===== src/rtl/dff_arb_pkg.sv =====
// Shared types and default sizing for the round-robin register-bank arbiter.
package dff_arb_pkg;

    // Arbiter FSM encoding; 2'd3 is unused and recovers to IDLE.
    typedef enum logic [1:0] {
        IDLE    = 2'd0,
        GRANT   = 2'd1,
        RELEASE = 2'd2
    } state_e;

    localparam int DEF_NREQ  = 4;
    localparam int DEF_WIDTH = 8;

endpackage


===== src/rtl/dff_bank_arbiter_rr_pick.sv =====
// Combinational round-robin search: first set req bit starting at ptr, wrapping.
module rr_pick #(
    parameter int NREQ = 4,
    parameter int IDXW = $clog2(NREQ)
) (
    input  logic [NREQ-1:0] req,
    input  logic [IDXW-1:0] ptr,
    output logic            any,
    output logic [IDXW-1:0] idx
);

    logic [IDXW:0]   sum;
    logic [IDXW-1:0] cand;

    // Walk offsets from farthest to nearest so the nearest hit to ptr wins last.
    always_comb begin
        any  = 1'b0;
        idx  = '0;
        sum  = '0;
        cand = '0;
        for (int k = NREQ - 1; k >= 0; k--) begin
            sum = {1'b0, ptr} + (IDXW + 1)'(k);
            if (sum >= (IDXW + 1)'(NREQ))
                sum = sum - (IDXW + 1)'(NREQ);
            cand = sum[IDXW-1:0];
            if (req[cand]) begin
                any = 1'b1;
                idx = cand;
            end
        end
    end

endmodule


===== src/rtl/dff_bank_arbiter.sv =====
// Round-robin arbiter that lets NREQ requesters take turns writing one shared register.
module dff_bank_arbiter
    import dff_arb_pkg::*;
#(
    parameter int NREQ  = DEF_NREQ,
    parameter int WIDTH = DEF_WIDTH,
    parameter int IDXW  = $clog2(NREQ)
) (
    input  logic                  CLK,
    input  logic                  reset,
    input  logic [NREQ-1:0]       req,
    input  logic [NREQ*WIDTH-1:0] wdata,
    output logic [NREQ-1:0]       gnt,
    output logic [IDXW-1:0]       owner,
    output logic                  wr_done,
    output logic                  busy,
    output logic [WIDTH-1:0]      Q
);

    state_e          state_q, state_d;
    logic [IDXW-1:0] owner_q, ptr_q;
    logic [WIDTH-1:0] q_q;
    logic            pick_any;
    logic [IDXW-1:0] pick_idx;
    logic [WIDTH-1:0] slice [NREQ];

    rr_pick #(.NREQ(NREQ), .IDXW(IDXW)) u_pick (
        .req (req),
        .ptr (ptr_q),
        .any (pick_any),
        .idx (pick_idx)
    );

    // Unpack the flat write bus into per-requester slices.
    always_comb begin
        for (int i = 0; i < NREQ; i++)
            slice[i] = wdata[i*WIDTH +: WIDTH];
    end

    // FSM state register.
    always_ff @(posedge CLK or negedge reset) begin
        if (!reset) state_q <= IDLE;
        else        state_q <= state_d;
    end

    // FSM next state: GRANT and RELEASE each last exactly one cycle.
    always_comb begin
        state_d = IDLE;
        case (state_q)
            IDLE:    state_d = pick_any ? GRANT : IDLE;
            GRANT:   state_d = RELEASE;
            RELEASE: state_d = IDLE;
            default: state_d = IDLE;
        endcase
    end

    // FSM outputs, decoded purely from registered state so req never reaches gnt directly.
    always_comb begin
        gnt     = '0;
        wr_done = (state_q == RELEASE);
        busy    = (state_q != IDLE);
        if (state_q == GRANT)
            gnt[owner_q] = 1'b1;
    end

    // Datapath: latch winner in IDLE, commit data at GRANT close, rotate priority in RELEASE.
    always_ff @(posedge CLK or negedge reset) begin
        if (!reset) begin
            owner_q <= '0;
            ptr_q   <= '0;
            q_q     <= '0;
        end else begin
            if (state_q == IDLE && pick_any)
                owner_q <= pick_idx;
            if (state_q == GRANT)
                q_q <= slice[owner_q];
            if (state_q == RELEASE)
                ptr_q <= (owner_q == IDXW'(NREQ - 1)) ? '0 : owner_q + 1'b1;
        end
    end

    assign owner = owner_q;
    assign Q     = q_q;

endmodule


===== config.mk =====
export PLATFORM = asap7
export DESIGN_NAME = dff_bank_arbiter
export DESIGN_NICKNAME = d
export VERILOG_FILES = /design/src/rtl/dff_arb_pkg.sv /design/src/rtl/dff_bank_arbiter_rr_pick.sv /design/src/rtl/dff_bank_arbiter.sv
export SDC_FILE = /design/constraint.sdc
export NUM_CORES = 1
export LEC_CHECK = 0
export ABC_AREA = 1
export CAP_MARGIN = 0
export CORE_MARGIN = 2
export CORE_UTILIZATION = 25
export CORNER = TC
export DETAILED_ROUTE_END_ITERATION = 8
export DONT_BUFFER_PORTS = 1
export PLACE_DENSITY = 0.53
export RECOVER_POWER = 100
export REMOVE_ABC_BUFFERS = 1
export SKIP_CTS_REPAIR_TIMING = 1
export SYNTH_ARGS = -nofsm -noshare
export SYNTH_HDL_FRONTEND = slang
export SYNTH_SLANG_ARGS = --single-unit
export TNS_END_PERCENT = 100

===== constraint.sdc =====
# times in ps, capacitances in fF
create_clock -name CLK -period 390 [get_ports CLK]
set_input_delay 78 -clock CLK [delete_from_list [all_inputs] [get_ports CLK]]
set_output_delay 78 -clock CLK [all_outputs]
set_load 0.5 [all_outputs]

* Word-level counts from Yosys, hierarchy flattened
Cells that the tools add are included.
** Operators by class
- Reductions and logical operators :: 4
- Multiply operators :: 0
- Equality and inequality tests :: 3
- $lt $le $gt $ge :: 11
- Add/subtract/negate cells :: 8
- Shift operators :: 0
- Bitwise gates (word level) :: 1
- Multiplexer cells :: 29
- Div/mod/pow operators :: 0
** Operators with widths (number)
- 2-bit 2-to-1 mux :: 9
- 8-bit binary-select mux with 2-bit select :: 1
- 8-bit 2-to-1 mux :: 2
- 2-bit by 3-bit less-than comparator with 1-bit output (second input constant) :: 5
- 3-bit >= comparator (second input constant) :: 4
- 1-bit 2-to-1 mux :: 10
- 1-bit binary-select mux with 2-bit select :: 4
- 2-bit by 1-bit subtractor with 2-bit output (second input constant) :: 4
- 2-bit by 2-bit adder with 3-bit output (second input constant) :: 2
- 2-bit == test (second input constant) :: 2
- 4-bit 2-to-1 mux :: 1
- 2-bit one-hot mux with 2 select lines :: 1
- 2-bit by 1-bit adder with 3-bit output (second input constant) :: 1
- 2-bit by 3-bit >= comparator with 1-bit output (second input constant) :: 1
- 2-bit NOT with 3-bit output :: 1
- 2-bit by 1-bit adder with 2-bit output (second input constant) :: 1
- 1-bit demux with 2-bit select :: 1
- 2-bit by 1-bit == test with 1-bit output (second input constant) :: 1
- 2-bit by 1-bit >= comparator with 1-bit output (second input constant) :: 1
- 1-bit logical AND :: 2
- 2-bit zero test :: 1
- 2-bit nonzero test :: 1
** Storage, ports and cells
- RAM bits :: 0
- Bits in latches :: 0
- Bits in read-only memories :: 0
- Output and inout port bits :: 16
- Flip-flop bits (word level) :: 14
- Memories :: 0
- Bits of input ports :: 38
- Logic and storage cells :: 60

* Longest topological paths before layout
Gate-level depths: netlist of the first run.
- Depth after elaboration :: 11
- Gate-level depth with buffers :: 7
- Depth with buffers taken out :: 7

* Cells and area by module
A second synthesis of the first run with hierarchy kept.
** Second synthesis, totals
- Cell total of the unflattened synthesis :: 176
- Area, all modules :: 20.820 um^2
** Modules (own cells, without submodules)
- dff_bank_arbiter :: cells an instance 132, area each 16.315 um^2, times used 1, seq. area each 5.307 um^2
- rr_pick :: cells an instance 44, area each 4.505 um^2, times used 1, seq. area each 0.000 um^2

* Least setup slack after synthesis of the first run
Ideal clock, no wire load.
- Path type :: reg-to-output
- Start point :: reg state_q[1]
- End point :: out gnt[0]
- Buffers on the path :: 1
- Data arrival time :: 165.8 ps
- Cell stages (with the launch flop) :: 5
- Slack :: 146.2 ps
- Required time :: 312.0 ps
- Path through :: DFFASRHQNx1 INVx1 NOR2x1 BUFx2 AND2x2
** Between the ends
- Cells in the longest elaborated chain, start to end :: 2
** Ends and longest elaborated chain
- start: declaration :: RTL line dff_bank_arbiter.sv:20 : state_e state_q, state_d;
- start signal: assignment :: RTL line dff_bank_arbiter.sv:43 : else state_q <= state_d;
- 2-bit by 1-bit == test with 1-bit output :: RTL line dff_bank_arbiter.sv:62 : if (state_q == GRANT)
- 4-bit 2-to-1 mux :: RTL line dff_bank_arbiter.sv:62
- end: declaration :: RTL line dff_bank_arbiter.sv:13 : output logic [NREQ-1:0] gnt,
Every way passes these cells.

* Final worst setup path of the first run
- Start point :: reg owner_q[1] (netlist: owner[1])
- End point :: out gnt[2]
** Between the ends
- Cells in the longest elaborated chain, start to end :: 5
- Elaborated cells on any way between the ends :: 6
- Classes of those cells :: order compare (2); mux (3); reduce/logical (1)
** Ends and longest elaborated chain
- start: declaration :: RTL line dff_bank_arbiter.sv:21 : logic [IDXW-1:0] owner_q, ptr_q;
- start signal: assignment :: RTL line dff_bank_arbiter.sv:74 : owner_q <= pick_idx;
- 2-bit by 3-bit less-than comparator with 1-bit output (not written as such) or 2-bit by 1-bit >= comparator with 1-bit output (tied branches) :: RTL line dff_bank_arbiter.sv:63 : gnt[owner_q] = 1'b1;
- 1-bit logical AND (not written as such) :: RTL line dff_bank_arbiter.sv:63
- 1-bit 2-to-1 mux (not written as such) :: RTL line dff_bank_arbiter.sv:63
- 1-bit demux with 2-bit select * :: RTL line dff_bank_arbiter.sv:63
- 4-bit 2-to-1 mux * :: RTL line dff_bank_arbiter.sv:62
Mark *: on every way between the ends. The rest lies on a longest branch, timed or not.

==> reports/metrics.yaml, run 1 <==
syn_avg_cell_area_um2: 0.123
h-tree-depth: 1
start_util: 0.259
r2r_start: "ptr_q[0]"
synthCells: 141
arrival_ps: 252
grt_pass1_wl_um: 648
status: "finished clean"
hold_slack_ps: 6.22
drt-wirelength-per-cell_um: 2.02
synth_common_cells: "AND3x1 (19), INVx1 (19), NOR2x1 (17), AOI21x1 (14), DFFASRHQNx1 (14)"
overflow: 0
powerDensity_nw_per_um2: 18300
async_flop_share: 1.00
yosys_warnings: 1
dieArea_um2: 152
startpoint_type: "flop"
reg2reg_slack_ps: 79
hold_viol_final: 0
rows: 30
place.gp.congestion: 0.506
rsz0062_at_grt: "false"
max-clock-path-buffers: 2
yosysTopAreaCell: "DFFASRHQNx1"
tns_ps: 0
first_global_vias: 1140
swShare: 0.493
synth_top_area_share: 0.306
cts_tree: "built"
finClkSkew_ps: 3.85
p_int_mw: 0.182
p_seq_frac: 0.292
die_h_um: 12.3
min_path_type: "primary input to asynchronous set/reset pin"
cp_cell_sequence: "INVx1, AND3x1"
relSlewSlack: 0.647
drive_above_1_share: 0.123
ys_types: 21
power_frac_comb: 0.622
routed_wl_um: 434
worst_setup_path_end_kind: "output pin"
viasPerCell: 5.68
maxCapViolCount: 0
rr_worst_depth: 7
insertion_delay_ps: 43
crit_path_max_fanout: 13
vias: 1222
tightest_slew_ps: 113
diodes: 0
p_sw_mw: 0.177
root_buffer: "BUFx2"
clkTransAtPathRegs_ps: 28
ys_ff_latch: 14
port-buffer-count: 0
max_freq_mhz: 3030
period_share: 0.847
final.min_clock_period_ps: 330
grt.total_usage: 0.0342
synth_ff_type: "DFFASRHQNx1"
die_w_um: 12.3
r2r-end: "owner[1]"
fill_cells: 359
clkPwrFrac: 0.086
route.detailed.drc: 0
critPathCapture: "gnt[2]"
yosysSeqAreaShare: 0.306
setup_viol: 0
nets: 194
slew_violations: 0
multi_input_area_um2: 10.6
numCtsBuffers: 3
io_pins: 54
grt_max_degree: 15
drt_pre_antenna_iters: 2
max_stage_delay_ps: 105
ff_latch_area_um2: 5.31
cp.required_ps: 312
p_leak_nw: 11.2
crit_slowest_cell: "DFFASRHQNx1"
area_delta_synth_final_pct: 13.2
worstSetupPathType: "flop to output pin"
crit_start: "owner[1]"
synth.area.top_cells: "DFFASRHQNx1 (31%), AND3x1 (9.6%), AOI21x1 (9.4%)"
total_power_mw: 0.360
core-area_um2: 66.9
drt_iter0_drc: 25
ir_drop_mv: 2.51
cts_sinks: 14
syn-cell-area_um2: 17.4
dp_hpwl_um: 370
postRouteAntennaNets: 0
-- worst max-delay path: cells and delay by family (launching register included) --
| kind | cells | cell delay [ps] |
|---|---|---|
| flops | 1 | 105 |
| buf+inv | 1 | 65 |
| simple gates | 1 | 37 |
-- sequential cells by signal (all words and copies together), names as in the netlist --
register  cells
Q             8
owner         2
ptr_q         2
state_q       2
-- how the worst min path moves through the flow --
| stage | endpoint | slack, ps | startpoint | cells past startpoint |
|---|---|---|---|---|
| 5_1_grt | ptr_q[0] | 4 | reset | 0 |
| 3_5_place_dp | Q[7] | 57 | reset | 0 |
| 4_1_cts | ptr_q[0] | 6 | reset | 0 |
| 2_1_floorplan | Q[0] | 57 | reset | 0 |
| 3_3_place_gp | Q[6] | 57 | reset | 0 |
| 6_report | Q[4] | 6 | reset | 0 |
-- metrics by stage --
step                       util  cell area, um^2  cells  worst slack, ps
after CTS                 0.294             19.7    215             55.8
after detailed placement  0.288             19.3    211             98.0
after global routing      0.293             19.6    215             47.8
after floorplan               -             17.4    149              105
final                     0.293             19.6    215             59.8
after global placement    0.288             19.3    211              102
-- logic make-up after synthesis --
family,Yosys count,share of synthesized area
buf+inv,25,0.0832
other cells,1,0.00252
compound gates,39,0.274
simple gates,60,0.316
flops,14,0.306
xor+xnor,2,0.0185
-- routing by layer --
layer  vias up  routed length, um  GRT usage
M4          19                 77     0.0263
M1         478                  -          -
M2         655                175     0.0765
M5           0                 16     0.0111
M6           0                  0          0
M3          70                165     0.0557
M7           -                  0          0
-- power groups by stage --
stage	logic, mW	registers (mW)	clock network [mW]
after global placement	0.229	0.108	0
final	0.224	0.105	0.0308
after floorplan	0.203	0.102	0
after global routing	0.241	0.108	0.0321
after detailed placement	0.229	0.108	0
after CTS	0.230	0.106	0.0312
-- cells in the final DEF (no fill, tap or decap) --
master and instances:
NAND2x2 2, OR3x1 1, INVx1 20, AND2x2 6
BUFx8 1, XOR2x2 1, TIEHIx1 14, NOR2x1 17
AND2x4 2, XNOR2x2 1, AND3x1 19, AOI21x1 14
DFFASRHQNx1 14, OAI21x1 6, OR2x2 1, AOI211x1 8
OAI22x1 1, NAND2x1 12, BUFx2 5, AO21x1 10
-- layout make-up --
cell class | count | share of cell area
tie | 14 | 0.0312
tap | 60 | 0.0891
sequential | 14 | 0.270
timing repair buffer | 2 | 0.00742
multi-input combinational | 101 | 0.537
inverter | 20 | 0.0445
clock buffer | 4 | 0.0200
Power figures use the tool's default switching activity.
==> run 2, diff against run 1 <==
==> constraint.sdc (replaced) <==
# times in ps, capacitances in fF
create_clock -name CLK -period 305 [get_ports CLK]
set_input_delay 61 -clock CLK [delete_from_list [all_inputs] [get_ports CLK]]
set_output_delay 61 -clock CLK [all_outputs]
set_load 0.5 [all_outputs]
==> run 2 against run 1 <==
  * Register-to-register slack lost 38 ps
  * First-iteration DRC count shrank 32%
  * Final area grew 0.45%
  * Clock skew shrank 0.62 ps
  * Combinational power grew 38%
  * Critical path depth is the same
  * Core utilization grew 0.13 points
  * Via count grew 5.8%
==> reports/metrics.yaml, run 2 (synthesis results as in run 1) <==
status: "finished clean"
vias: 1293
m4_length_um: 88
r2r_start: "ptr_q[0]"
die_h_um: 12.3
fill_cells: 347
rr_worst_depth: 7
rows: 30
port-buffer-count: 0
min_path_type: "primary input to asynchronous set/reset pin"
place.gp.congestion: 0.513
placed_cell_area_um2: 19.5
swShare: 0.503
cp.required_ps: 244
route.detailed.drc: 0
pre_cts_slack_ps: 50.1
clkPwrFrac: 0.059
nets: 197
drt_pre_antenna_iters: 3
cts_sinks: 14
powerDensity_nw_per_um2: 23200
tns_ps: 0
worst_setup_path_end_kind: "output pin"
ir_drop_mv: 3.01
p_leak_nw: 11.2
drive_above_1_share: 0.140
crit_slowest_cell: "DFFASRHQNx1"
p_seq_frac: 0.265
worstSetupPathType: "flop to output pin"
final_cell_mix: "INVx1 (19), AND3x1 (19), NOR2x1 (17)"
rsz0062_at_grt: "false"
finClkSkew_ps: 3.23
crit_path_max_fanout: 10
cts_tree: "built"
grt_pass1_wl_um: 658
dp_hpwl_um: 376
max_stage_delay_ps: 89
viasPerCell: 5.96
reg2reg_slack_ps: 42
final.setup.worst_slack_ps: 11.5
route.layer.m2.wl_um: 157
cp_cell_sequence: "NOR2x1, AND2x2"
die_w_um: 12.3
clkTransAtPathRegs_ps: 25
first_global_vias: 1188
tightest_slew_ps: 88.1
p_int_mw: 0.227
drt_iter0_drc: 17
numCtsBuffers: 3
p_sw_mw: 0.230
final.min_clock_period_ps: 293
max_freq_mhz: 3410
routed_wl_um: 441
diodes: 0
h-tree-depth: 1
root_buffer: "BUFx2"
slew_violations: 0
period_share: 0.962
maxCapViolCount: 0
postRouteAntennaNets: 0
core-area_um2: 66.9
grt.total_usage: 0.0346
area_delta_synth_final_pct: 13.7
insertion_delay_ps: 42
dieArea_um2: 152
largest_reg_flops: 8
overflow: 0
route.m3.wl_um: 173
io_pins: 54
power_frac_comb: 0.676
arrival_ps: 232
setup_viol: 0
drt-wirelength-per-cell_um: 2.03
grt_max_degree: 15
max-clock-path-buffers: 2
startpoint_type: "flop"
hold_viol_final: 0
fin_area_um2: 19.7
relSlewSlack: 0.725
start_util: 0.259
r2r-end: "owner[1]"
total_power_mw: 0.457
## run 2: cell types whose count changed in the layout (fill, tap and decap cells not counted)
cell	delta
BUFx2	+1
BUFx8	-1
INVx2	+1
INVx1	-1
BUFx3	+2
## run 2: how the worst max path moves through the flow
| stage | startpoint | to | slack (ps) | cells past startpoint |
|---|---|---|---|---|
| floorplan | ptr_q[0] | owner[1] | 30 | 7 |
| global placement | ptr_q[0] | owner[0] | 52 | 7 |
| detailed placement | ptr_q[0] | owner[0] | 50 | 7 |
| CTS | owner[1] | gnt[3] | 9 | 2 |
| global route | owner[1] | gnt[3] | 0.7 | 2 |
| finish | owner[1] | gnt[3] | 12 | 2 |
## run 2: power groups by stage
stage                     logic (mW)  clock network [mW]  registers (mW)
after floorplan                0.260                   0           0.131
after global placement         0.314                   0           0.123
after detailed placement       0.314                   0           0.123
after CTS                      0.315              0.0277           0.121
after global routing           0.332              0.0291           0.123
final                          0.309              0.0271           0.121
## run 2: final cells by class
class,instances,area [um^2],share of cell area
multi-input combinational,101,10.6,0.535
inverter,20,0.889,0.0451
clock buffer,3,0.219,0.0111
timing repair buffer,5,0.394,0.0200
tap,60,1.75,0.0887
tie,14,0.612,0.0310
sequential,14,5.31,0.269
## run 2: per-layer routing
metal | vias to the layer above | GRT usage
M1 | 483 | -
M2 | 692 | 0.0768
M3 | 94 | 0.0549
M4 | 22 | 0.0271
M5 | 2 | 0.0135
M6 | 0 | 0
M7 | - | 0
## run 2: stage by stage
step,hold slack [ps],util,cells
floorplan,39.8,-,149
global placement,40.2,0.291,213
detailed placement,40.3,0.291,213
CTS,-9.64,0.294,216
global route,19.6,0.295,217
finish,19.9,0.295,217
## run 2: worst max-delay path: cells and delay by family, from the launching register on
family,cells,cell delay (ps)
flops,1,89
simple gates,2,99
==> run 3, diff against run 2 <==
--- a/config.mk
+++ b/config.mk
@@ -12,7 +12,7 @@
 export CORNER = TC
 export DETAILED_ROUTE_END_ITERATION = 8
 export DONT_BUFFER_PORTS = 1
-export PLACE_DENSITY = 0.53
+export PLACE_DENSITY_LB_ADDON = 0.05
 export RECOVER_POWER = 100
 export REMOVE_ABC_BUFFERS = 1
 export SKIP_CTS_REPAIR_TIMING = 1
==> constraint.sdc (replaced) <==
# times in ps, capacitances in fF
create_clock -name CLK -period 240 [get_ports CLK]
set_input_delay 48 -clock CLK [delete_from_list [all_inputs] [get_ports CLK]]
set_output_delay 48 -clock CLK [all_outputs]
set_load 0.5 [all_outputs]
==> run 3 against run 2 <==
  * Critical path depth up 1
  * Power rose by 48%
  * Cell count up 8.3%
==> reports/metrics.yaml, run 3 (synthesis results as in run 1) <==
first_global_vias: 1286
max_stage_delay_ps: 69
dp_hpwl_um: 404
rsz0062_at_grt: "true"
route.detailed.drc: 0
fill_cells: 363
tns_ps: 0
rr_worst_depth: 7
multi_input_area_um2: 10.7
critPathTopFamily: "flip-flops"
relSlewSlack: 0.789
clkPwrFrac: 0.075
p_int_mw: 0.360
drt_pre_antenna_iters: 2
slew_violations: 0
maxCapViolCount: 0
mostFrequentLayoutCell: "AND3x1"
p_seq_frac: 0.215
numCtsBuffers: 3
insertion_delay_ps: 44
fin_area_um2: 21.8
postRouteAntennaNets: 0
place.gp.congestion: 0.536
startpoint_type: "flop"
arrival_ps: 188
ff_latch_area_um2: 5.31
hold_viol_final: 0
drt-wirelength-per-cell_um: 2.06
diodes: 0
dieArea_um2: 152
drt_iter0_drc: 6
max_freq_mhz: 4230
tightest_slew_ps: 67.6
cp.required_ps: 192
io_pins: 54
p_leak_nw: 14.2
total_power_mw: 0.675
r2r_start: "ptr_q[0]"
finClkSkew_ps: 3.12
route.m3.wl_um: 194
max-clock-path-buffers: 2
placed_cell_area_um2: 20.3
h-tree-depth: 1
period_share: 0.985
root_buffer: "BUFx2"
start_util: 0.259
hold_slack_ps: 3.53
reg2reg_slack_ps: 4
drive_above_1_share: 0.257
die_h_um: 12.3
critical_path_buf_inv_count: 1
vias: 1311
area_delta_synth_final_pct: 25.5
cts_tree: "built"
status: "finished clean"
grt.total_usage: 0.0389
worstSetupPathType: "flop to output pin"
clkTransAtPathRegs_ps: 28
place_inst: 222
route.layer.m2.wl_um: 172
m4_length_um: 62
largest_reg_flops: 8
swShare: 0.466
final.min_clock_period_ps: 236
power_frac_comb: 0.709
rows: 30
grt_pass1_wl_um: 718
worst_setup_path_end_kind: "output pin"
ir_drop_mv: 4.52
overflow: 0
p_sw_mw: 0.315
grt_max_degree: 15
crit_slowest_cell: "DFFASRHQNx1"
core-area_um2: 66.9
routed_wl_um: 483
crit_path_max_fanout: 7
final_cell_mix: "AND3x1 (19), BUFx3 (17), INVx1 (16), NOR2x1 (15)"
die_w_um: 12.3
setup_viol: 0
r2r-end: "owner[0]"
cts_sinks: 14
viasPerCell: 5.58
stdcell_count: 235
port-buffer-count: 0
cp_cell_sequence: "BUFx3, NOR2x2, AND2x2"
min_path_type: "primary input to asynchronous set/reset pin"
nets: 214
powerDensity_nw_per_um2: 31000
## run 3: final cells by class
type,count,area share
flip-flops and latches,14,0.244
inverters,20,0.0448
clock buffers,4,0.0181
multi-input cells,101,0.490
tie cells,14,0.0281
repair buffers,22,0.0950
well taps,60,0.0803
## run 3: layer usage
layer,part of all wire,track usage
M5,0.11,0.0259
M7,0,0
M6,0,0
M2,0.36,0.0776
M3,0.40,0.0641
M4,0.13,0.0271
## run 3: power groups by stage
stage | combinational [mW] | clock, mW | sequential (mW)
2_1_floorplan | 0.330 | 0 | 0.166
3_3_place_gp | 0.440 | 0 | 0.152
3_5_place_dp | 0.442 | 0 | 0.152
4_1_cts | 0.443 | 0.0529 | 0.150
5_1_grt | 0.510 | 0.0555 | 0.147
6_report | 0.479 | 0.0510 | 0.145
## run 3: worst max path at each step
stage | from | endpoint | cells past startpoint
floorplan | ptr_q[0] | owner[1] | 7
global placement | ptr_q[0] | owner[1] | 7
detailed placement | owner[1] | Q[6] | 5
CTS | owner[1] | gnt[3] | 2
global route | owner[0] | gnt[1] | 3
finish | owner[0] | gnt[3] | 3
## run 3: per-stage QoR
step	worst slack, ps	util
after floorplan	-34.6	-
after global placement	2.31	0.303
after detailed placement	-2.03	0.303
after CTS	-33.9	0.309
after global routing	-6.53	0.325
final	3.60	0.325
## run 3: worst reg2reg max path: stages (launching register included)
cell and delay, ps:
DFFASRHQNx1 72, BUFx6f 31, XOR2x2 38, OAI21x1 14, NAND2x1 16, OAI21x1 14
AND2x2 23, OAI21x1 11
